This design was run with modified .lib files in place of the original ASAP7 PDK's. Gate delays, capacitances and power were changed (see the excerpt below), so these are not the results of the original ASAP7. The PDK's .lef, .gds and wire RC files are unchanged.

## src/rtl/pulse_meter_pkg.sv

```systemverilog
// Shared types and default constants for the pulse period meter.
package pulse_meter_pkg;

   typedef enum logic [1:0] {
      StIdle,
      StAcquire,
      StLocked
   } pm_state_e;

   localparam logic [7:0]  PM_HI_TH   = 8'hC0;
   localparam logic [7:0]  PM_LO_TH   = 8'h40;
   localparam int unsigned PM_TIMEOUT = 32'd16777216;

endpackage

```

## src/rtl/level_slicer.sv

```systemverilog
// Hysteresis slicer: turns 8-bit samples into a binary level and flags level changes
// combinationally in the cycle the new level is presented.
module level_slicer
   import pulse_meter_pkg::*;
#(
   parameter logic [7:0] HI_TH = PM_HI_TH,
   parameter logic [7:0] LO_TH = PM_LO_TH
) (
   input  logic       clk,
   input  logic       rst_n,
   input  logic [7:0] data,
   output logic       lvl,
   output logic       lvl_edge
);

   logic lvl_n, lvl_q;

   // Samples strictly between the thresholds keep the previous level.
   always_comb begin
      lvl_n = lvl_q;
      if (data >= HI_TH) begin
         lvl_n = 1'b1;
      end else if (data <= LO_TH) begin
         lvl_n = 1'b0;
      end
   end

   always_ff @(posedge clk or negedge rst_n) begin
      if (!rst_n) begin
         lvl_q <= 1'b0;
      end else begin
         lvl_q <= lvl_n;
      end
   end

   assign lvl      = lvl_q;
   assign lvl_edge = (lvl_n != lvl_q);

endmodule

```

## src/rtl/pulse_period_meter.sv

```systemverilog
// Measures the half-period of a sliced pulse waveform, reports count_max per edge,
// declares lock after repeated agreement and flags loss of signal.
module pulse_period_meter
   import pulse_meter_pkg::*;
#(
   parameter int unsigned CNT_W      = 32,
   parameter logic [7:0]  HI_TH      = PM_HI_TH,
   parameter logic [7:0]  LO_TH      = PM_LO_TH,
   parameter int unsigned LOCK_COUNT = 4,
   parameter int unsigned TOL        = 0,
   parameter int unsigned TIMEOUT    = PM_TIMEOUT
) (
   input  logic             clk,
   input  logic             rst_n,
   input  logic [7:0]       data,
   output logic [CNT_W-1:0] count_max,
   output logic             valid,
   output logic             locked,
   output logic             timeout
);

   localparam logic [CNT_W-1:0] CntLimit = CNT_W'(TIMEOUT - 1);
   localparam logic [CNT_W-1:0] Tol      = CNT_W'(TOL);
   localparam logic [3:0]       LockCnt  = 4'(LOCK_COUNT);

   logic             lvl_edge, lvl_unused;
   logic [CNT_W-1:0] cnt_q, ref_q, count_max_q, diff;
   logic [3:0]       match_q;
   logic             valid_q, locked_q, timeout_q, mismatch;
   pm_state_e        state_q;

   level_slicer #(
      .HI_TH (HI_TH),
      .LO_TH (LO_TH)
   ) u_slicer (
      .clk      (clk),
      .rst_n    (rst_n),
      .data     (data),
      .lvl      (lvl_unused),
      .lvl_edge (lvl_edge)
   );

   // Larger operand first so the difference never wraps.
   assign diff     = (cnt_q >= ref_q) ? (cnt_q - ref_q) : (ref_q - cnt_q);
   assign mismatch = (diff > Tol);

   always_ff @(posedge clk or negedge rst_n) begin
      if (!rst_n) begin
         cnt_q <= '0;
      end else if (lvl_edge) begin
         cnt_q <= '0;
      end else if (cnt_q != CntLimit) begin
         cnt_q <= cnt_q + CNT_W'(1);
      end
   end

   always_ff @(posedge clk or negedge rst_n) begin
      if (!rst_n) begin
         state_q     <= StIdle;
         match_q     <= '0;
         ref_q       <= '0;
         count_max_q <= '0;
         valid_q     <= 1'b0;
         locked_q    <= 1'b0;
         timeout_q   <= 1'b0;
      end else begin
         valid_q <= 1'b0;
         if (lvl_edge) begin
            // An edge beats a simultaneous timeout.
            timeout_q <= 1'b0;
            unique case (state_q)
               StIdle: begin
                  state_q <= StAcquire;
                  match_q <= '0;
               end
               StAcquire: begin
                  count_max_q <= cnt_q;
                  valid_q     <= 1'b1;
                  ref_q       <= cnt_q;
                  if (match_q == 4'd0 || mismatch) begin
                     match_q <= 4'd1;
                  end else begin
                     match_q <= match_q + 4'd1;
                     if (match_q + 4'd1 == LockCnt) begin
                        state_q  <= StLocked;
                        locked_q <= 1'b1;
                     end
                  end
               end
               StLocked: begin
                  count_max_q <= cnt_q;
                  valid_q     <= 1'b1;
                  ref_q       <= cnt_q;
                  if (mismatch) begin
                     state_q  <= StAcquire;
                     match_q  <= 4'd1;
                     locked_q <= 1'b0;
                  end
               end
               default: state_q <= StIdle;
            endcase
         end else if (cnt_q == CntLimit) begin
            timeout_q <= 1'b1;
            locked_q  <= 1'b0;
            state_q   <= StIdle;
            match_q   <= '0;
         end
      end
   end

   assign count_max = count_max_q;
   assign valid     = valid_q;
   assign locked    = locked_q;
   assign timeout   = timeout_q;

endmodule

```

## config.mk

```make
export PLATFORM = asap7
export DESIGN_NAME = pulse_period_meter
export DESIGN_NICKNAME = d
export VERILOG_FILES = /design/src/rtl/pulse_meter_pkg.sv /design/src/rtl/level_slicer.sv /design/src/rtl/pulse_period_meter.sv
export SDC_FILE = /design/constraint.sdc
export NUM_CORES = 1
export LEC_CHECK = 0
export BC_NLDM_LIB_FILES = /design/modified/asap7sc7p5t_AO_RVT_FF_nldm_211120.lib /design/modified/asap7sc7p5t_INVBUF_RVT_FF_nldm_220122.lib /design/modified/asap7sc7p5t_OA_RVT_FF_nldm_211120.lib /design/modified/asap7sc7p5t_SIMPLE_RVT_FF_nldm_211120.lib /design/modified/asap7sc7p5t_SEQ_RVT_FF_nldm_220123.lib
export BUFFER_PORTS_ARGS = -buffer_cell BUFx2_ASAP7_75t_R
export CAP_MARGIN = 15
export CORE_MARGIN = 2
export CORE_UTILIZATION = 55
export CORNER = BC
export CTS_CLUSTER_SIZE = 30
export DETAILED_ROUTE_END_ITERATION = 8
export PLACE_DENSITY = 0.76
export SYNTH_ARGS = -nofsm -noshare
export SYNTH_HDL_FRONTEND = slang
export SYNTH_SLANG_ARGS = --single-unit
```

## constraint.sdc

```tcl
# times in ps, capacitances in fF
create_clock -name clk -period 490 [get_ports clk]
set_input_delay 122.5 -clock clk [delete_from_list [all_inputs] [get_ports clk]]
set_output_delay 122.5 -clock clk [all_outputs]
set_load 0.5 [all_outputs]
```

## asap7_excerpts/config.mk

```make
# From asap7/config.mk (excerpt)
# The design's config.mk overrides what is set with ?=.
export DONT_USE_CELLS          = *x1p*_ASAP7* *xp*_ASAP7*
export DONT_USE_CELLS          += SDF* ICG*
export IO_PLACER_H             ?= M4
export IO_PLACER_V             ?= M5
export PLACE_DENSITY ?= 0.60
export MIN_ROUTING_LAYER       ?= M2
export MIN_CLK_ROUTING_LAYER   ?= M4
export MAX_ROUTING_LAYER       ?= M7
```

## asap7_excerpts/tech.lef

```lef
# From asap7/lef/asap7_tech_1x_201209.lef (excerpt)
LAYER M2
  TYPE ROUTING ;
  DIRECTION HORIZONTAL ;
  WIDTH 0.018 ;
  PITCH 0.045 0.036 ;
END M2
LAYER M3
  TYPE ROUTING ;
  DIRECTION VERTICAL ;
  PITCH 0.036 ;
  WIDTH 0.018 ;
END M3
LAYER M4
  TYPE ROUTING ;
  DIRECTION HORIZONTAL ;
  PITCH 0.048 ;
  WIDTH 0.024 ;
END M4
LAYER M5
  TYPE ROUTING ;
  DIRECTION VERTICAL ;
  PITCH 0.048 ;
  WIDTH 0.024 ;
END M5
LAYER M6
  TYPE ROUTING ;
  DIRECTION HORIZONTAL ;
  PITCH 0.064 ;
  WIDTH 0.032 ;
END M6
LAYER M7
  TYPE ROUTING ;
  DIRECTION VERTICAL ;
  PITCH 0.064 ;
  WIDTH 0.032 ;
  TYPE ROUTING ;
  DIRECTION VERTICAL ;
END M7
# From asap7/lef/asap7sc7p5t_28_R_1x_220121a.lef (excerpt)
SITE asap7sc7p5t
  CLASS CORE ;
  SIZE 0.054 BY 0.270 ;
END asap7sc7p5t
```

## asap7_excerpts/setRC.tcl

```tcl
# From asap7/setRC.tcl (excerpt)
# kohm/um and fF/um, for estimates until the routed wires are extracted.
set_layer_rc -layer M2 -resistance 4.62311E-02 -capacitance 1.84542E-01
set_layer_rc -layer M3 -resistance 3.63251E-02 -capacitance 1.53955E-01
set_layer_rc -layer M4 -resistance 2.03083E-02 -capacitance 1.89434E-01
set_layer_rc -layer M5 -resistance 1.93005E-02 -capacitance 1.71593E-01
set_layer_rc -layer M6 -resistance 1.18619E-02 -capacitance 1.76146E-01
set_layer_rc -layer M7 -resistance 1.25311E-02 -capacitance 1.47030E-01
set_wire_rc -signal -resistance 3.23151E-02 -capacitance 1.73323E-01
set_wire_rc -clock -resistance 5.13971E-02 -capacitance 1.44549E-01
```

## asap7_excerpts/modified/cells.lib

```liberty
/* modified .lib (not the original values) */
/* An excerpt, not the whole library; the values are the modified ones that the flow read. It holds,
   for a selection of cell families, the type with the most total area after synthesis (run 1). Some
   cells of the worst setup path after layout (run 1) are included. Delay tables are given for some
   arcs of that path, cut to the rows and columns near its slews and loads. Where several tables fit
   an arc's edges, the slowest sets its delay; tables that set no delay on this path are left out.
   Further tables are examples, with their first few index points only. Units and nominal
   conditions, the same in each file, are given once. Other cells, attributes and tables are
   omitted. */
/* /design/modified/asap7sc7p5t_AO_RVT_FF_nldm_211120.lib (modified) */
library (asap7sc7p5t_AO_RVT_FF_nldm_211120) {
  delay_model : table_lookup;
  capacitive_load_unit (1,ff);
  leakage_power_unit : "1pW";
  time_unit : "1ps";
  voltage_unit : "1V";
  nom_voltage : 0.77;
  lu_table_template (delay_template_7x7_x1) {
    variable_1 : input_net_transition;
    variable_2 : total_output_net_capacitance;
  }
  cell (AO21x1_ASAP7_75t_R) {
    area : 0.08748;
    leakage_power () {
      value : 176.332;
    }
    pin (Y) {
      direction : output;
      function : "(A1 * A2) + (B)";
      timing () {
        related_pin : "A1";
        timing_sense : positive_unate;
        timing_type : combinational;
        cell_rise (delay_template_7x7_x1) {
          index_1 ("5, 10");
          index_2 ("0.72, 1.44");
          values ( \
            "12.9208, 15.3044", \
            "13.8408, 16.2283" \
          );
        }
      }
    }
    pin (A1) {
      direction : input;
      capacitance : 0.582808;
      rise_capacitance : 0.582808;
      fall_capacitance : 0.574901;
    }
    pin (A2) {
      direction : input;
      capacitance : 0.596123;
      rise_capacitance : 0.596123;
      fall_capacitance : 0.595961;
    }
    pin (B) {
      direction : input;
      capacitance : 0.596395;
      rise_capacitance : 0.589209;
      fall_capacitance : 0.596395;
    }
  }
}
/* /design/modified/asap7sc7p5t_INVBUF_RVT_FF_nldm_220122.lib (modified) */
library (asap7sc7p5t_INVBUF_RVT_FF_nldm_211120) {
  lu_table_template (delay_template_7x7_x1) {
    variable_1 : input_net_transition;
    variable_2 : total_output_net_capacitance;
  }
  cell (BUFx2_ASAP7_75t_R) {
    area : 0.0729;
    leakage_power () {
      value : 199.181;
    }
    pin (Y) {
      direction : output;
      function : "A";
      timing () {
        related_pin : "A";
        timing_sense : positive_unate;
        timing_type : combinational;
        cell_fall (delay_template_7x7_x1) {
          index_1 ("5, 10");
          index_2 ("1.44, 2.88, 5.76");
          values ( \
            "16.6099, 19.3508, 24.082", \
            "18.6409, 21.3839, 26.0788" \
          );
        }
      }
    }
    pin (A) {
      direction : input;
      capacitance : 0.646287;
      rise_capacitance : 0.646287;
      fall_capacitance : 0.645911;
    }
  }
  cell (BUFx6f_ASAP7_75t_R) {
    area : 0.1458;
    pin (Y) {
      direction : output;
      function : "A";
      timing () {
        related_pin : "A";
        timing_sense : positive_unate;
        timing_type : combinational;
        cell_rise (delay_template_7x7_x1) {
          index_1 ("40, 80");
          index_2 ("23.04, 46.08");
          values ( \
            "35.8892, 48.9049", \
            "41.7385, 54.5972" \
          );
        }
      }
    }
    pin (A) {
      direction : input;
      capacitance : 1.49314;
      rise_capacitance : 1.49314;
      fall_capacitance : 1.48917;
    }
  }
  cell (INVx1_ASAP7_75t_R) {
    area : 0.04374;
    leakage_power () {
      value : 52.1859;
    }
    pin (Y) {
      direction : output;
      function : "!A";
      timing () {
        related_pin : "A";
        timing_sense : negative_unate;
        timing_type : combinational;
        cell_rise (delay_template_7x7_x1) {
          index_1 ("5, 10");
          index_2 ("0.72, 1.44");
          values ( \
            "5.97175, 8.24243", \
            "7.67116, 10.176" \
          );
        }
      }
    }
    pin (A) {
      direction : input;
      capacitance : 0.574321;
      rise_capacitance : 0.57429;
      fall_capacitance : 0.574321;
    }
  }
}
/* /design/modified/asap7sc7p5t_OA_RVT_FF_nldm_211120.lib (modified) */
library (asap7sc7p5t_OA_RVT_FF_nldm_211120) {
  lu_table_template (delay_template_7x7_x1) {
    variable_1 : input_net_transition;
    variable_2 : total_output_net_capacitance;
  }
  power_lut_template (power_template_7x7_x1) {
    variable_1 : input_transition_time;
    variable_2 : total_output_net_capacitance;
  }
  cell (OA21x2_ASAP7_75t_R) {
    area : 0.10206;
    leakage_power () {
      value : 158.647;
    }
    pin (Y) {
      direction : output;
      function : "(A1 * B) + (A2 * B)";
      timing () {
        related_pin : "A2";
        timing_sense : positive_unate;
        timing_type : combinational;
        cell_rise (delay_template_7x7_x1) {
          index_1 ("20, 40, 80, 160");
          index_2 ("1.44, 2.88");
          values ( \
            "21.2507, 24.0363", \
            "25.3535, 28.2118", \
            "30.7878, 33.6934", \
            "37.5359, 40.6986" \
          );
        }
      }
      timing () {
        related_pin : "B";
        timing_sense : positive_unate;
        timing_type : combinational;
        when : "(A1 * !A2)";
        cell_rise (delay_template_7x7_x1) {
          index_1 ("40, 80");
          index_2 ("5.76, 11.52, 23.04, 46.08");
          values ( \
            "31.6502, 40.5014, 57.413, 90.9043", \
            "36.1827, 45.0548, 62.091, 95.6925" \
          );
        }
      }
      internal_power () {
        related_pin : "B";
        when : "(!A1 * A2)";
        rise_power (power_template_7x7_x1) {
          index_1 ("5, 10, 20");
          index_2 ("1.44, 2.88, 5.76");
          values ( \
            "0.362604, 0.379384, 0.398084", \
            "0.352751, 0.368418, 0.388111", \
            "0.344808, 0.356019, 0.362925" \
          );
        }
      }
    }
    pin (A1) {
      direction : input;
      capacitance : 0.723478;
      rise_capacitance : 0.71384;
      fall_capacitance : 0.723478;
    }
    pin (A2) {
      direction : input;
      capacitance : 0.758733;
      rise_capacitance : 0.758733;
      fall_capacitance : 0.758653;
    }
    pin (B) {
      direction : input;
      capacitance : 0.744496;
      rise_capacitance : 0.744496;
      fall_capacitance : 0.736225;
    }
  }
}
/* /design/modified/asap7sc7p5t_SIMPLE_RVT_FF_nldm_211120.lib (modified) */
library (asap7sc7p5t_SIMPLE_RVT_FF_nldm_250407) {
  lu_table_template (delay_template_7x7) {
    variable_1 : input_net_transition;
    variable_2 : total_output_net_capacitance;
  }
  power_lut_template (power_template_7x7) {
    variable_1 : input_transition_time;
    variable_2 : total_output_net_capacitance;
  }
  cell (AND2x2_ASAP7_75t_R) {
    area : 0.08748;
    cell_leakage_power : 244.924;
    leakage_power () {
      value : 244.924;
    }
    pin (Y) {
      direction : output;
      function : "(A * B)";
      timing () {
        related_pin : "A";
        timing_sense : positive_unate;
        timing_type : combinational;
        cell_rise (delay_template_7x7) {
          index_1 ("5, 10");
          index_2 ("1.44, 2.88");
          values ( \
            "13.9268, 16.3115", \
            "14.8564, 17.2388" \
          );
        }
      }
    }
    pin (A) {
      direction : input;
      capacitance : 0.559872;
      rise_capacitance : 0.559872;
      fall_capacitance : 0.548694;
    }
    pin (B) {
      direction : input;
      capacitance : 0.571241;
      rise_capacitance : 0.570378;
      fall_capacitance : 0.571241;
    }
  }
  cell (NAND2x1_ASAP7_75t_R) {
    area : 0.08748;
    cell_leakage_power : 192.05;
    leakage_power () {
      value : 192.05;
    }
    pin (Y) {
      direction : output;
      function : "(!A) + (!B)";
      timing () {
        related_pin : "B";
        timing_sense : negative_unate;
        timing_type : combinational;
        cell_rise (delay_template_7x7) {
          index_1 ("5, 10, 20");
          index_2 ("5.76, 11.52, 23.04");
          values ( \
            "18.166, 31.9774, 59.4813", \
            "19.6828, 33.5384, 61.0868", \
            "22.7667, 36.6725, 64.2513" \
          );
        }
      }
    }
    pin (A) {
      direction : input;
      capacitance : 1.24083;
      rise_capacitance : 1.24083;
      fall_capacitance : 1.20211;
    }
    pin (B) {
      direction : input;
      capacitance : 1.24263;
      rise_capacitance : 1.24078;
      fall_capacitance : 1.24263;
    }
  }
  cell (NOR2x1_ASAP7_75t_R) {
    area : 0.08748;
    cell_leakage_power : 91.2871;
    leakage_power () {
      value : 91.2871;
    }
    pin (Y) {
      direction : output;
      function : "(!A * !B)";
      timing () {
        related_pin : "A";
        timing_sense : negative_unate;
        timing_type : combinational;
        cell_rise (delay_template_7x7) {
          index_1 ("5, 10, 20");
          index_2 ("0.72, 1.44");
          values ( \
            "8.71783, 11.145", \
            "10.2837, 12.7884", \
            "12.3011, 15.2874" \
          );
        }
      }
    }
    pin (A) {
      direction : input;
      capacitance : 0.926024;
      rise_capacitance : 0.894838;
      fall_capacitance : 0.926024;
    }
    pin (B) {
      direction : input;
      capacitance : 0.938561;
      rise_capacitance : 0.938561;
      fall_capacitance : 0.936895;
    }
  }
  cell (OR3x1_ASAP7_75t_R) {
    area : 0.08748;
    cell_leakage_power : 163.087;
    leakage_power () {
      value : 163.087;
    }
    pin (Y) {
      direction : output;
      function : "(A) + (B) + (C)";
    }
    pin (A) {
      direction : input;
      capacitance : 0.725601;
      rise_capacitance : 0.725601;
      fall_capacitance : 0.724238;
    }
    pin (B) {
      direction : input;
      capacitance : 0.680638;
      rise_capacitance : 0.667621;
      fall_capacitance : 0.680638;
    }
    pin (C) {
      direction : input;
      capacitance : 0.717357;
      rise_capacitance : 0.702811;
      fall_capacitance : 0.717357;
    }
  }
  cell (OR4x1_ASAP7_75t_R) {
    area : 0.10206;
    pin (Y) {
      direction : output;
      function : "(A) + (B) + (C) + (D)";
      timing () {
        related_pin : "D";
        timing_sense : positive_unate;
        timing_type : combinational;
        cell_fall (delay_template_7x7) {
          index_1 ("5, 10");
          index_2 ("0.72, 1.44, 2.88, 5.76");
          values ( \
            "21.9106, 24.3854, 28.4334, 35.2477", \
            "22.5943, 25.0673, 29.111, 35.9247" \
          );
        }
      }
    }
    pin (A) {
      direction : input;
      capacitance : 0.729192;
      rise_capacitance : 0.729192;
      fall_capacitance : 0.727472;
    }
    pin (B) {
      direction : input;
      capacitance : 0.681146;
      rise_capacitance : 0.66838;
      fall_capacitance : 0.681146;
    }
    pin (C) {
      direction : input;
      capacitance : 0.679691;
      rise_capacitance : 0.665629;
      fall_capacitance : 0.679691;
    }
    pin (D) {
      direction : input;
      capacitance : 0.699792;
      rise_capacitance : 0.684504;
      fall_capacitance : 0.699792;
    }
  }
  cell (OR5x1_ASAP7_75t_R) {
    area : 0.11664;
    pin (Y) {
      direction : output;
      function : "(A) + (B) + (C) + (D) + (E)";
      timing () {
        related_pin : "E";
        timing_sense : positive_unate;
        timing_type : combinational;
        cell_fall (delay_template_7x7) {
          index_1 ("10, 20");
          index_2 ("1.44, 2.88");
          values ( \
            "30.5395, 34.9793", \
            "31.7925, 36.226" \
          );
        }
      }
    }
    pin (A) {
      direction : input;
      capacitance : 0.629747;
      rise_capacitance : 0.629747;
      fall_capacitance : 0.627634;
    }
    pin (B) {
      direction : input;
      capacitance : 0.579951;
      rise_capacitance : 0.567303;
      fall_capacitance : 0.579951;
    }
    pin (C) {
      direction : input;
      capacitance : 0.577726;
      rise_capacitance : 0.564465;
      fall_capacitance : 0.577726;
    }
    pin (D) {
      direction : input;
      capacitance : 0.578177;
      rise_capacitance : 0.563886;
      fall_capacitance : 0.578177;
    }
    pin (E) {
      direction : input;
      capacitance : 0.62343;
      rise_capacitance : 0.608229;
      fall_capacitance : 0.62343;
    }
  }
  cell (TIEHIx1_ASAP7_75t_R) {
    area : 0.04374;
    cell_leakage_power : 1.89401;
    leakage_power () {
      value : 1.89401;
    }
    pin (H) {
      direction : output;
      function : "1";
    }
  }
  cell (XNOR2x2_ASAP7_75t_R) {
    area : 0.16038;
    cell_leakage_power : 211.48;
    leakage_power () {
      value : 211.48;
    }
    pin (Y) {
      direction : output;
      function : "(A * B) + (!A * !B)";
      timing () {
        related_pin : "A";
        timing_sense : non_unate;
        timing_type : combinational;
        cell_rise (delay_template_7x7) {
          index_1 ("5, 10");
          index_2 ("1.44, 2.88");
          values ( \
            "27.7853, 30.8236", \
            "29.3335, 32.3791" \
          );
        }
      }
      internal_power () {
        related_pin : "B";
        rise_power (power_template_7x7) {
          index_1 ("5, 10");
          index_2 ("1.44, 2.88, 5.76");
          values ( \
            "2.11408, 2.14744, 2.17576", \
            "2.09388, 2.12525, 2.1553" \
          );
        }
      }
    }
    pin (A) {
      direction : input;
      capacitance : 0.963194;
      rise_capacitance : 0.957489;
      fall_capacitance : 0.963194;
    }
    pin (B) {
      direction : input;
      capacitance : 0.902763;
      rise_capacitance : 0.902763;
      fall_capacitance : 0.817213;
    }
  }
}
/* /design/modified/asap7sc7p5t_SEQ_RVT_FF_nldm_220123.lib (modified) */
library (asap7sc7p5t_SEQ_RVT_FF_nldm_220123) {
  lu_table_template (delay_template_7x7) {
    variable_1 : input_net_transition;
    variable_2 : total_output_net_capacitance;
  }
  power_lut_template (passive_power_template_7x1) {
    variable_1 : input_transition_time;
  }
  cell (DFFASRHQNx1_ASAP7_75t_R) {
    area : 0.37908;
    leakage_power () {
      value : 297.447;
    }
    pin (QN) {
      direction : output;
      function : "IQN";
      timing () {
        related_pin : "CLK";
        timing_sense : non_unate;
        timing_type : rising_edge;
        cell_rise (delay_template_7x7) {
          index_1 ("5, 10, 20");
          index_2 ("0.72, 1.44");
          values ( \
            "36.5745, 40.071", \
            "38.0744, 41.581", \
            "40.7551, 44.2621" \
          );
        }
      }
    }
    pin (CLK) {
      direction : input;
      capacitance : 0.422648;
      rise_capacitance : 0.422648;
      fall_capacitance : 0.422485;
      internal_power () {
        when : "(!D * !RESETN * !SETN * !QN)";
        rise_power (passive_power_template_7x1) {
          index_1 ("5, 10, 20");
          values ( \
            "0.66231, 0.652727, 0.643445" \
          );
        }
      }
    }
    pin (D) {
      direction : input;
      capacitance : 0.52368;
      rise_capacitance : 0.52368;
      fall_capacitance : 0.521229;
    }
    pin (RESETN) {
      direction : input;
      capacitance : 0.674444;
      rise_capacitance : 0.674444;
      fall_capacitance : 0.672255;
    }
    pin (SETN) {
      direction : input;
      capacitance : 0.978146;
      rise_capacitance : 0.976172;
      fall_capacitance : 0.978146;
    }
    ff (IQN,IQNN) {
      clear : "!SETN";
      clocked_on : "CLK";
      next_state : "!D";
      preset : "!RESETN";
    }
  }
}
```

Results with the modified .lib:
**Yosys cells after proc, flatten, opt, wreduce, memory -nomap -nowiden**

Cells that the tools add are included.

- Output and inout bits: 35
- Latch bits: 0
- Bits in read-only memories: 0
- Memories: 0
- Logic and storage cells: 63
- Bits in writable memories: 0
- Input port bits: 10
- Bits in registers: 74

- Magnitude comparators: 4
- Bitwise operators: 0
- Multiply operators: 0
- Divide/modulo/power cells: 0
- $add $sub $neg: 4
- Reduce and logical (&&, ||, !) cells: 10
- Shifts and indexed selects: 0
- Equal/unequal tests: 11
- Mux-type cells: 26

Operator list:

| kind | number |
|---|---|
| two-way mux 32 bit | 3 |
| subtractor 32 bit | 2 |
| adder 32 x 1 -> 32 bit (second input constant) | 1 |
| == test 32 x 24 -> 1 bit (second input constant) | 1 |
| greater-or-equal comparator 32 bit | 1 |
| > comparator 32 x 1 -> 1 bit (second input constant) | 1 |
| inequality test 32 x 24 -> 1 bit (second input constant) | 1 |
| two-way mux 4 bit | 4 |
| case mux 4 bit (3 select lines) | 1 |
| two-way mux 1 bit | 11 |
| two-way mux 2 bit | 5 |
| inequality test 3 bit (second input constant) | 3 |
| greater-or-equal comparator 8 bit (second input constant) | 1 |
| <= comparator 8 x 7 -> 1 bit (second input constant) | 1 |
| case mux 2 bit (3 select lines) | 1 |
| AND reduction 5 bit | 1 |
| adder 4 x 1 -> 4 bit (second input constant) | 1 |
| == test 4 x 3 -> 1 bit (second input constant) | 1 |
| logical NOT 4 bit | 1 |
| inequality test 4 x 1 -> 1 bit (second input constant) | 1 |
| AND reduction 4 bit | 1 |
| nonzero test 2 bit | 2 |
| inequality test 3 x 1 -> 1 bit (second input constant) | 1 |
| AND reduction 3 bit | 1 |
| 8 further kinds | 8 |

**Longest topological paths before layout**

Gate-level depths: netlist (run 1).

- Word-level depth: 7
- Mapped depth: 9
- Gate-level depth less buffers: 6

**By module**

From an unflattened synthesis (run 1), not the netlist that was laid out.

- Cell total of the unflattened synthesis: 406
- Area, all modules: 60.609 um^2

By module, submodules not included:

| module | times used | seq. area each (um^2) | cells an instance | area each (um^2) |
|---|---|---|---|---|
| pulse_period_meter | 1 | 27.673 | 394 | 59.209 |
| level_slicer | 1 | 0.379 | 12 | 1.400 |

**Worst setup path before layout (run 1)**

No wires, ideal clock.

- Kind: in2reg
- Start point: in data[0]
- End point: reg count_max_q[10] (netlist: count_max[10])
- Setup slack: 163.8 ps
- Arrival time: 311.6 ps
- Library setup time: 14.6 ps
- Data required time: 475.4 ps
- Cell stages on the path: 7
- Path through: OR4x1 > OR5x1 > NAND2x1 > OA21x2 > BUFx3 > BUFx2 > OA21x2

- Longest elaborated chain between the ends: 5
- Elaborated cells on any way between the ends: 6
- Classes of those cells: order compare (2); eq/ne (1); mux (2); reduce/logical (1)

RTL lines:

| what | line | RTL |
|---|---|---|
| start: declaration | pulse_period_meter.sv:15 | `input logic [7:0] data,` |
| <= comparator 8 x 7 -> 1 bit | level_slicer.sv:23 | `end else if (data <= LO_TH) begin` |
| two-way mux 1 bit | level_slicer.sv:23 |  |
| two-way mux 1 bit (*) | level_slicer.sv:21 | `if (data >= HI_TH) begin` |
| inequality test 1 bit (*) | level_slicer.sv:37 | `assign lvl_edge = (lvl_n != lvl_q);` |
| AND reduction 2 bit (no source line) (*) | n/a |  |
| end signal: assignment | pulse_period_meter.sv:77 | `count_max_q <= cnt_q;` |
| end signal: assignment | pulse_period_meter.sv:91 | `count_max_q <= cnt_q;` |
| end: declaration | pulse_period_meter.sv:27 | `logic [CNT_W-1:0] cnt_q, ref_q, count_max_q, diff;` |

Mark *: on every way between the ends. The rest lies on a longest branch, timed or not.
A chain may end at the register's enable or synchronous reset.

**Worst setup path in the final report (run 1)**

- Start point: in data[0]
- End point: reg count_max_q[9] (netlist: count_max[9])

The elaborated chain is that of the path after synthesis.

**Use of the excerpt's cells after synthesis (run 1)**

Instances and area:

| cell | number | area (um^2) |
|---|---|---|
| DFFASRHQNx1 | 74 | 28.052 |
| XNOR2x2 | 34 | 5.453 |
| OA21x2 | 42 | 4.287 |
| NAND2x1 | 44 | 3.849 |
| INVx1 | 47 | 2.056 |
| AO21x1 | 17 | 1.487 |
| AND2x2 | 15 | 1.312 |
| OR3x1 | 15 | 1.312 |
| OR4x1 | 12 | 1.225 |
| BUFx2 | 13 | 0.948 |
| NOR2x1 | 9 | 0.787 |
| BUFx6f | 5 | 0.729 |
| OR5x1 | 5 | 0.583 |
| TIEHIx1 | 1 | 0.044 |
| types not in the excerpt (23) | 82 | 9.812 |
| total | 415 | 61.936 |

**Worst setup path after layout (run 1), arc by arc**

Extracted parasitics: loads include the wires, and delays are computed at the effective capacitance, not at the whole load.

- Kind: in2reg
- Input arrival: 122.5 ps

Arcs:

| cell | pins | edge in and out | wire delay to the input (ps) | slew at the input (ps) | fanout | output load (fF) | cell delay (ps) |
|---|---|---|---|---|---|---|---|
| BUFx2 | A to Y | fall to fall | 0.1 | 0.2 | 1 | 0.75 | 13.4 |
| OR4x1 | D to Y | fall to fall | 0.1 | 6.5 | 2 | 1.48 | 24.7 |
| OR5x1 | E to Y | fall to fall | 0.1 | 12.1 | 2 | 1.92 | 32.2 |
| NAND2x1 | B to Y | fall to rise | 0.1 | 15.6 | 10 | 9.14 | 28.9 |
| OA21x2 | B to Y | rise to rise | 1.5 | 56.5 | 12 | 13.63 | 44.1 |
| BUFx6f | A to Y | rise to rise | 1.7 | 52.5 | 39 | 42.90 | 45.4 |
| OA21x2 | A2 to Y | rise to rise | 8.4 | 68.3 | 1 | 0.60 | 27.5 |

- Arrival time: 350.7 ps
- Data required time: 532.7 ps
- Setup slack: 182.0 ps

Results with the modified .lib:
==> results by group, run 1 <==
Synthesis
  • Synth Cell Area: 61.9 um^2
  • Post-synth top area share: 45.3%
  • Top post-synthesis cells by area: DFFASRHQNx1, XNOR2x2, OA21x2
  • Synth top cells by count: DFFASRHQNx1, INVx1, NAND2x1, OA21x2, XNOR2x2
  • Syn Area/Cell: 0.149 um^2
  • Register area share after synthesis: 45.3%
  • Main synth FF type: DFFASRHQNx1
  • Yosys warns: 1
  • Async set-reset flop share out of synthesis: 100%
  • Largest area contributor in the netlist: DFFASRHQNx1
  • Mapped Cells: 415
  • Register bit total from synthesis: 74
  • Synth cell types: 37
  • Count leader, synth: DFFASRHQNx1

CTS
  • Clock sinks: 74
  • CTS tree: built
  • Worst-path clk slew: 26 ps
  • Post_cts resized: 0
  • H-tree levels: 3
  • Worst-skew pair later-pin latency: 58 ps
  • Setup Buffers After CTS: 0
  • Root buf cell: BUFx2
  • Post-cts hold buffer count: 0
  • CTS Buffer Depth: 2
  • CTS buffer count: 9

Timing
  • Hold violation count in the final report: 0
  • Worst-Margin Slew: 213 ps
  • Fmax: 3250 MHz
  • Slew margin rel.: 33.3%
  • Worst hold slack: 50.6 ps
  • Final setup fails: 0
  • RSZ-0062 raised after global routing: no
  • Setup WS post-layout: 182 ps
  • Final setup TNS: 0 ps
  • Crit path time final: 308 ps
  • Final period utilization: 62.9%
  • Skew final: 4.76 ps
  • Slew Limit Fails: 0

Route
  • WL M2: 432 um
  • Post-DRT Antenna Nets: 0
  • Drt total wl: 1.14 mm
  • Initial DRC Count: 118
  • Routed vias: 4107
  • Drc violations: 0
  • M4 WL: 106 um
  • M3 WL: 570 um
  • Vias per cell: 6.82
  • Drt wl/cell: 1.90 um
  • Pre-Repair DR Iteration Count: 4

Die
  • Site Rows: 38
  • Die Wd: 14.6 um
  • Overall die area: 213 um^2
  • Io pins: 45
  • Core Area: 108 um^2
  • Die height: 14.6 um
  • Initial Utilization: 57.3%

Final layout
  • Number of fillers in the final layout: 566
  • FF/Latch Area: 28.1 um^2
  • Area of the multi-input gates: 29.6 um^2
  • Antenna cells: 0
  • Layout cell share with drive strength beyond 1: 32.7%
  • Finished Core Util: 64.5%
  • Area growth syn-to-layout: 12.5%
  • # nets final: 533

Placed design
  • HPWL after detailed placement: 845 um
  • Gpl congestion: 0.578
  • Buffers on Ports: 44
  • Pre-CTS setup slack: 127 ps

Worst setup path
  • Crit end category: flop
  • Kind of critical path: input pin to flop
  • Critical Path Fanout Max: 39
  • Arr. time, crit path: 351 ps
  • Worst EP required: 533 ps
  • Crit start category: input pin

Global routing
  • First-pass GRT wire length: 1.84 mm
  • Total Routing Usage GR: 6.61%
  • Total gr overflow: 0
  • Vias in the first global route: 3664
  • Pin count of the biggest net entering global routing: 58

Run status
  • Status: completed

Power and ir drop
  • Maximum VDD drop: 0.00548 V
  • Pwr/cell area: 11600 mW/mm^2
  • P_leak: 0.0641 uW

Flow run
  • Max Cap Viol: 0

Hold path
  • Hold WC Path Type: flop to flop
-- cell usage in the layout (no fill, tap or decap), types with 2 or more instances in the layout --
master / count
INVx1: 51
XNOR2x2: 34
AO21x1: 17
OR2x2: 6
AOI21x1: 3
AND4x1: 9
AO221x1: 4
NOR2x1: 9
XOR2x2: 7
NAND2x1: 44
BUFx3: 2
TIEHIx1: 74
AND3x1: 15
AOI221x1: 2
BUFx2: 53
OR3x1: 15
OR5x1: 5
OA21x2: 42
DFFASRHQNx1: 74
AND5x1: 4
OR4x1: 12
AND2x4: 3
OAI21x1: 9
AND2x2: 15
OA211x2: 4
AO32x1: 2
-- power by group --
group          switching, uW  internal (uW)
combinational           75.8            183
clock                   66.1           43.6
sequential              30.7            412
-- state kept, by name (all words and copies together), names as in the netlist --
signal        count
cnt_q            32
match_q           4
timeout           1
u_slicer.lvl      1
locked            1
count_max        32
state_q           2
valid             1
-- metrics by stage --
step | power, uW | cell area (um^2) | instances
after floorplan | 661 | 65.1 | 488
after global placement | 711 | 68.7 | 588
after detailed placement | 714 | 68.7 | 588
after CTS | 815 | 69.7 | 602
after global routing | 832 | 69.7 | 602
final | 811 | 69.7 | 602
-- cells by family (layout without fill, tap and decap cells) --
| family | count (synthesis) | after routing | share of synthesized area (%) |
|---|---|---|---|
| AOI/OAI and AO/OA | 86 | 86 | 15.0 |
| xor gates and xnor gates | 43 | 43 | 11.2 |
| buffers and inverters | 70 | 108 | 6.78 |
| DFF | 74 | 74 | 45.3 |
| other | 1 | 74 | 0.0706 |
| and+or+nand+nor | 141 | 141 | 21.6 |
-- metal layers --
metal / part of all wire, % / global-route usage, % / vias up
M7: 0 / 0 / -
M6: 0 / 0 / 0
M5: 2.9 / 2.27 / 0
M4: 9.3 / 1.93 / 40
M3: 50 / 13.1 / 235
M2: 38 / 14.9 / 2307
M1: - / - / 1525
-- final cells by class --
class | instances | share of cell area (%)
clock inverter | 4 | 0.251
sequential | 74 | 40.3
inverter | 47 | 2.95
clock buffer | 10 | 1.11
timing repair buffer | 47 | 5.06
tap | 76 | 3.18
tie | 74 | 4.65
multi-input combinational | 270 | 42.5
-- path summary, 6_finish.rpt --
kind | start | end | slack [ps] | cells past startpoint
max | data[0] | count_max[9] | 182 | 7
min | state_q[0] | state_q[0] | 51 | 1
max reg2reg | cnt_q[1] | cnt_q[23] | 191 | 6
min reg2reg | state_q[0] | state_q[0] | 51 | 1
max in group asynchronous | rst_n | cnt_q[23] | 303 | 2
min in group asynchronous | rst_n | valid | 101 | 1
-- critical path: stages --
cell and delay [ps]:
BUFx2 13, OR4x1 25, OR5x1 32, NAND2x1 29, OA21x2 44, BUFx6f 45
OA21x2 28
(Power assumes the default switching activity.)
==> run 2: changes to the inputs <==
Settings changed: ABC_AREA from default to 1, PLACE_DENSITY 0.76 to 0.79.
Clock period 490 ps to 265 ps, I/O delays scaled along.
Results with the modified .lib:
==> run 2 against run 1 <==
  * Utilization up 1.4 points
  * Via count up 14%
  * Sequential power up 50%
  * Final area up 14%
  * Clock power rose to 2.6 times the previous value
  * Critical path depth up 4
  * Wire length up 10%
  * Sequential share of layout area down 4.8 points
  * Non-clock buffer count up 9
  * Synthesized area up 11%
  * Register-to-register slack worse by 180 ps
  * Combinational power up 100%
==> results by group, run 2 <==
CTS
  • Clock sinks: 74 (unchanged)
  • Post_cts resized: 0 (unchanged)
  • Worst-path clk slew: 21 ps (-5 ps)
  • CTS Buffer Depth: 2 (unchanged)
  • Post-cts hold buffer count: 0 (unchanged)
  • Worst-skew pair later-pin latency: 60 ps (about the same)
  • H-tree levels: 3 (unchanged)
  • Setup Buffers After CTS: 0 (unchanged)
  • CTS buffer count: 9 (unchanged)
  • CTS tree: built
  • Root buf cell: BUFx4

Worst setup path
  • Arr. time, crit path: 297 ps (-54 ps)
  • Critical Path Fanout Max: 6 (-85%)
  • Flop2flop setup slack: 14 ps (-177 ps)
  • Crit start category: flop
  • Reg-to-Reg End: match_q[0]
  • Kind of critical path: flop to flop
  • R2r worst-path depth: 11 (+5)
  • Crit path launch: cnt_q[13]
  • Worst r2r src: cnt_q[13]
  • End point of the critical path: match_q[0]
  • Worst EP required: 311 ps (-222 ps)
  • Crit end category: flop

Final layout
  • Finished Core Util: 65.9% (+1.4 points)
  • Commonest non-fill, non-tap cells in the layout: NAND2x1, DFFASRHQNx1, TIEHIx1
  • # nets final: 661 (+24%)
  • Most common cell after layout, fill and taps aside: NAND2x1
  • Area growth syn-to-layout: 14.7%
  • Number of fillers in the final layout: 651 (+15%)
  • Layout cell share with drive strength beyond 1: 25.0% (-7.7 points)
  • Antenna cells: 0 (unchanged)
  • Final instance count without filler cells: 736 (+22%)

Synthesis
  • Register bit total from synthesis: 74 (unchanged)
  • Synth Cell Area: 69.1 um^2 (+11%)
  • Post-synthesis compound-gate area fraction: 13.5% (-1.5 points)
  • Synth cell types: 35 (-5.4%)
  • Largest family of logic cells by synthesized area: simple AND/OR/NAND/NOR gates
  • Async set-reset flop share out of synthesis: 100% (unchanged)
  • Synth top cells by count: NAND2x1, DFFASRHQNx1, NOR2x1, INVx1, AO21x1
  • Register area share after synthesis: 40.6% (-4.7 points)
  • XOR/XNOR share of the synthesized area: 5.36% (-5.8 points)
  • Count leader, synth: NAND2x1
  • Post-synthesis adder-cell area fraction: 0% (unchanged)
  • Syn Area/Cell: 0.131 um^2 (-12%)
  • Post-synth top area share: 40.6% (-4.7 points)
  • Top post-synthesis cells by area: DFFASRHQNx1, NAND2x1, NOR2x1
  • Largest area contributor in the netlist: DFFASRHQNx1
  • Mapped Cells: 526 (+27%)
  • Simple-Gate Fraction of Synth Area: 32.9% (+11 points)
  • Yosys warns: 1 (unchanged)
  • Main synth FF type: DFFASRHQNx1

Route
  • Post-DRT Antenna Nets: 0 (unchanged)
  • Drt total wl: 1.26 mm (+10%)
  • Routed vias: 4676 (+14%)
  • Vias per cell: 6.35 (-6.9%)
  • Pre-Repair DR Iteration Count: 6 (+2)
  • Initial DRC Count: 104 (-12%)
  • Drt wl/cell: 1.71 um (-9.8%)
  • Drc violations: 0 (unchanged)

Placed design
  • HPWL after detailed placement: 995 um (+18%)
  • Pre-CTS setup slack: 15.1 ps (-112 ps)
  • Buffers on Ports: 44 (unchanged)
  • Gpl congestion: 0.557 (-3.7%)
  • Dpl cells: 720 (+22%)

Flow run
  • Max Cap Viol: 0 (unchanged)

Power and ir drop
  • P_leak: 0.0839 uW (+31%)
  • Net Sw Frac: 28.5% (+7.2 points)
  • Pwr/cell area: 18500 mW/mm^2 (+59%)
  • Reg power frac: 45.1% (-9.5 points)
  • Clk pwr share: 19.5% (+6.0 points)
  • Maximum VDD drop: 0.0112 V (+100%)
  • Pint: 1050 uW (+65%)
  • Comb power frac: 35.5% (+3.6 points)
  • Sw power: 418 uW (+140%)

Timing
  • Final setup TNS: 0 ps (unchanged)
  • Slew margin rel.: 75.3% (+42 points)
  • Final setup fails: 0 (unchanged)
  • Worst-Margin Slew: 79.2 ps (-134 ps)
  • Setup WS post-layout: 13.7 ps (-168 ps)
  • Skew final: 3.56 ps (-1.20 ps)
  • Crit path time final: 251 ps
  • RSZ-0062 raised after global routing: no
  • Fmax: 3980 MHz
  • Hold violation count in the final report: 0 (unchanged)
  • Slew Limit Fails: 0 (unchanged)
  • Final period utilization: 94.8%

Global routing
  • Vias in the first global route: 4533 (+24%)
  • Pin count of the biggest net entering global routing: 37 (-36%)
  • Total Routing Usage GR: 6.87% (+0.26 points)
  • Total gr overflow: 0 (unchanged)
  • First-pass GRT wire length: 2.09 mm (+14%)

Die
  • Core Area: 120 um^2 (+11%)
  • Die height: 15.2 um (+4.1%)
  • Initial Utilization: 57.5% (+0.15 points)
  • Die Wd: 15.2 um (+4.1%)
  • Overall die area: 231 um^2 (+8.3%)
  • Site Rows: 40 (+5.3%)
  • Io pins: 45 (unchanged)

Hold path
  • Hold WC Path Type: input pin to async pin

Run status
  • Status: completed
[run 2: cell count changes after synthesis, moves of 17 or more]
cell,previous run,this run
NAND2x1,44,106
INVx2,0,17
AO21x1,17,46
OA21x2,42,10
NOR2x1,9,68
XNOR2x2,34,13
[run 2: layout make-up]
class | count | area, um^2 | area share [%]
Clock buffer | 10 | 1.04 | 1.31
Clock inverter | 6 | 0.481 | 0.608
Inverter | 78 | 3.78 | 4.77
Multi-Input combinational cell | 358 | 35.8 | 45.2
Sequential cell | 74 | 28.1 | 35.4
Tap cell | 80 | 2.33 | 2.95
Tie cell | 74 | 3.24 | 4.09
Timing Repair Buffer | 56 | 4.49 | 5.67
[run 2: cell families (layout without fill, tap and decap cells)]
family | Yosys count | after routing
DFF | 74 | 74
xor gates and xnor gates | 23 | 23
and+or+nand+nor | 243 | 243
buffers and inverters | 93 | 150
AOI/OAI and AO/OA | 92 | 92
other | 1 | 74
[run 2: critical path, cell delays in order (launching register included)]
cell and delay, ps:
DFFASRHQNx1 64, NOR2x2 23, AND3x1 26, NAND2x1 14, NOR2x2 18, NAND2x1 7
AND2x2 19, AOI21x1 16, INVx2 13, NOR2x2 19, NAND2x1 9, NAND2x1 7
[run 2: per-layer routing]
metal / vias to the layer above / GRT usage [%] / wire length, um
M7: - / 0 / 0
M6: 0 / 0 / 0
M5: 0 / 2.01 / 37
M4: 44 / 2.03 / 119
M3: 261 / 14.7 / 659
M2: 2561 / 14.7 / 442
M1: 1810 / - / -
[run 2: power by group through the flow]
stage	logic (uW)	clock network [uW]	registers [uW]
6_report	521	286	662
5_1_grt	544	302	665
4_1_cts	524	289	662
3_5_place_dp	523	0	680
3_3_place_gp	517	0	678
2_1_floorplan	433	0	675
[run 2: worst min path at each step]
stage                          start       endpoint  slack (ps)  cells after the start
after floorplan           match_q[2]     match_q[2]          40                      1
after global placement    match_q[2]     match_q[2]          41                      1
after detailed placement  match_q[2]     match_q[2]          41                      1
after CTS                      rst_n  count_max[16]          18                      1
after global routing           rst_n  count_max[19]          17                      1
final                          rst_n  count_max[19]          19                      1
[run 2: through the flow]
| step | power [uW] | hold WS (ps) | instance area, um^2 |
|---|---|---|---|
| CTS | 1480 | 18.0 | 79.2 |
| floorplan | 1110 | 39.6 | 72.2 |
| finish | 1470 | 18.5 | 79.2 |
| global route | 1510 | 17.0 | 79.2 |
| detailed placement | 1200 | 41.2 | 77.7 |
| global placement | 1200 | 40.7 | 77.7 |
==> run 3: changes to the inputs <==
Settings changed: RECOVER_POWER from default to 100.
Results with the modified .lib:
==> run 3 against run 2 <==
  * Combinational power decreased by 2%
  * Fmax decreased by 0.55%
  * Sequential power about the same
  * Register-to-register slack about the same
==> results by group, run 3 (synthesis gave the netlist of run 2 again) <==
Route
  • Pre-Repair DR Iteration Count: 4 (-2)
  • Drt wl/cell: 1.71 um (+0.16%)
  • Routed vias: 4700 (+0.51%)
  • Vias per cell: 6.39 (+0.51%)
  • Initial DRC Count: 101 (-2.9%)
  • Post-DRT Antenna Nets: 0 (unchanged)
  • Drc violations: 0 (unchanged)
  • Drt total wl: 1.26 mm (+0.16%)

Final layout
  • Layout cell share with drive strength beyond 1: 23.0% (-2.0 points)
  • Final Cell Area: 78.5 um^2 (-0.81%)
  • Final instance count without filler cells: 736 (unchanged)
  • Most common cell after layout, fill and taps aside: NAND2x1
  • Commonest non-fill, non-tap cells in the layout: NAND2x1, DFFASRHQNx1, TIEHIx1
  • Antenna cells: 0 (unchanged)
  • # nets final: 661 (unchanged)
  • Number of fillers in the final layout: 663 (+1.8%)
  • Area growth syn-to-layout: 13.7%
  • Finished Core Util: 65.4% (-0.53 points)

CTS
  • Setup Buffers After CTS: 0 (unchanged)
  • Post_cts resized: 0 (unchanged)
  • Worst-skew pair later-pin latency: 60 ps (about the same)
  • H-tree levels: 3 (unchanged)
  • CTS tree: built
  • CTS buffer count: 9 (unchanged)
  • CTS Buffer Depth: 2 (unchanged)
  • Worst-path clk slew: 21 ps (about the same)
  • Clock sinks: 74 (unchanged)
  • Root buf cell: BUFx4
  • Post-cts hold buffer count: 0 (unchanged)

Global routing
  • Total Routing Usage GR: 6.87% (unchanged)
  • First-pass GRT wire length: 2.09 mm (unchanged)
  • Pin count of the biggest net entering global routing: 37 (unchanged)
  • Vias in the first global route: 4533 (unchanged)
  • Total gr overflow: 0 (unchanged)

Power and ir drop
  • P_leak: 0.0816 uW (-2.7%)
  • Comb power frac: 35.1% (-0.4 points)
  • Sw power: 415 uW (-0.67%)
  • Maximum VDD drop: 0.0112 V (-0.30%)
  • Reg power frac: 45.3% (+0.2 points)
  • Clk pwr share: 19.6% (about the same)
  • Net Sw Frac: 28.4% (about the same)
  • Pwr/cell area: 18600 mW/mm^2 (+0.17%)
  • Pint: 1040 uW (-0.64%)

Die
  • Core Area: 120 um^2 (unchanged)
  • Initial Utilization: 57.5% (unchanged)
  • Site Rows: 40 (unchanged)
  • Die Wd: 15.2 um (unchanged)
  • Overall die area: 231 um^2 (unchanged)
  • Die height: 15.2 um (unchanged)
  • Io pins: 45 (unchanged)

Placed design
  • Gpl congestion: 0.557 (unchanged)
  • Buffers on Ports: 44 (unchanged)
  • Cell Area, Placed: 77.7 um^2 (unchanged)
  • Pre-CTS setup slack: 15.1 ps (unchanged)
  • HPWL after detailed placement: 995 um (unchanged)
  • Dpl cells: 720 (unchanged)

Timing
  • Slew Limit Fails: 0 (unchanged)
  • Final setup fails: 0 (unchanged)
  • RSZ-0062 raised after global routing: no
  • Setup WS post-layout: 12.3 ps (-1.38 ps)
  • Fmax: 3960 MHz (-0.55%)
  • Final period utilization: 95.4% (+0.52 points)
  • Hold violation count in the final report: 0 (unchanged)
  • Worst-Margin Slew: 129 ps (+49.5 ps)
  • Slew margin rel.: 59.8% (-15 points)
  • Skew final: 3.51 ps (-0.0510 ps)
  • Final setup TNS: 0 ps (unchanged)
  • Crit path time final: 253 ps (+1.38 ps)

Worst setup path
  • Critical Path Fanout Max: 8 (+2)
  • Worst EP required: 311 ps (about the same)
  • Arr. time, crit path: 299 ps (+2 ps)
  • Kind of critical path: flop to flop
  • Crit end category: flop
  • Flop2flop setup slack: 12 ps (about the same)
  • Crit start category: flop

Flow run
  • Max Cap Viol: 0 (unchanged)

Hold path
  • Hold WC Path Type: input pin to async pin

Run status
  • Status: completed
run 3: final cells by class:
class | instances | area (um^2) | share of cell area [%]
Tie cell | 74 | 3.24 | 4.12
Sequential cell | 74 | 28.1 | 35.7
Tap cell | 80 | 2.33 | 2.97
Timing Repair Buffer | 56 | 4.23 | 5.38
Inverter | 78 | 3.66 | 4.66
Multi-Input combinational cell | 358 | 35.5 | 45.2
Clock inverter | 6 | 0.481 | 0.613
Clock buffer | 10 | 1.04 | 1.32
run 3: power by group through the flow:
stage | Sequential [uW] | Clock (uW) | Combinational, uW
after floorplan | 675 | 0 | 433
after global placement | 678 | 0 | 517
after detailed placement | 680 | 0 | 523
after CTS | 662 | 289 | 524
after global routing | 664 | 302 | 536
final | 661 | 286 | 513
run 3: worst paths after layout:
| kind | start | endpoint | depth (start not counted) |
|---|---|---|---|
| worst min register to register | match_q[2] | match_q[2] | 1 |
| worst min-delay path | rst_n | count_max[19] | 1 |
| worst max register to register | cnt_q[0] | cnt_q[15] | 9 |
| max in group asynchronous | rst_n | cnt_q[16] | 2 |
| min in group clk | data[7] | u_slicer.lvl | 3 |
| worst max-delay path | cnt_q[0] | cnt_q[15] | 9 |
run 3: worst max-delay path, cell delays in order, from the launching register on:
cell,delay [ps]
DFFASRHQNx1,56
INVx1,17
AND3x4,24
NAND3x2,20
NOR2x1,25
AND3x4,26
NAND2x1,22
INVx5,14
OR4x1,23
AOI21x1,9
run 3: layer usage:
layer  up-vias  wire, um  track usage, %
M2        2589       446            14.7
M3         259       659            14.7
M6           0         0               0
M7           -         0               0
M1        1810         -               -
M5           0        36            2.01
M4          42       119            2.03
run 3: per-stage QoR:
stage | power (uW) | hold slack (ps)
5_1_grt | 1500 | 16.1
6_report | 1460 | 17.7
4_1_cts | 1480 | 18.0
3_5_place_dp | 1200 | 41.2
3_3_place_gp | 1200 | 40.7
2_1_floorplan | 1110 | 39.6
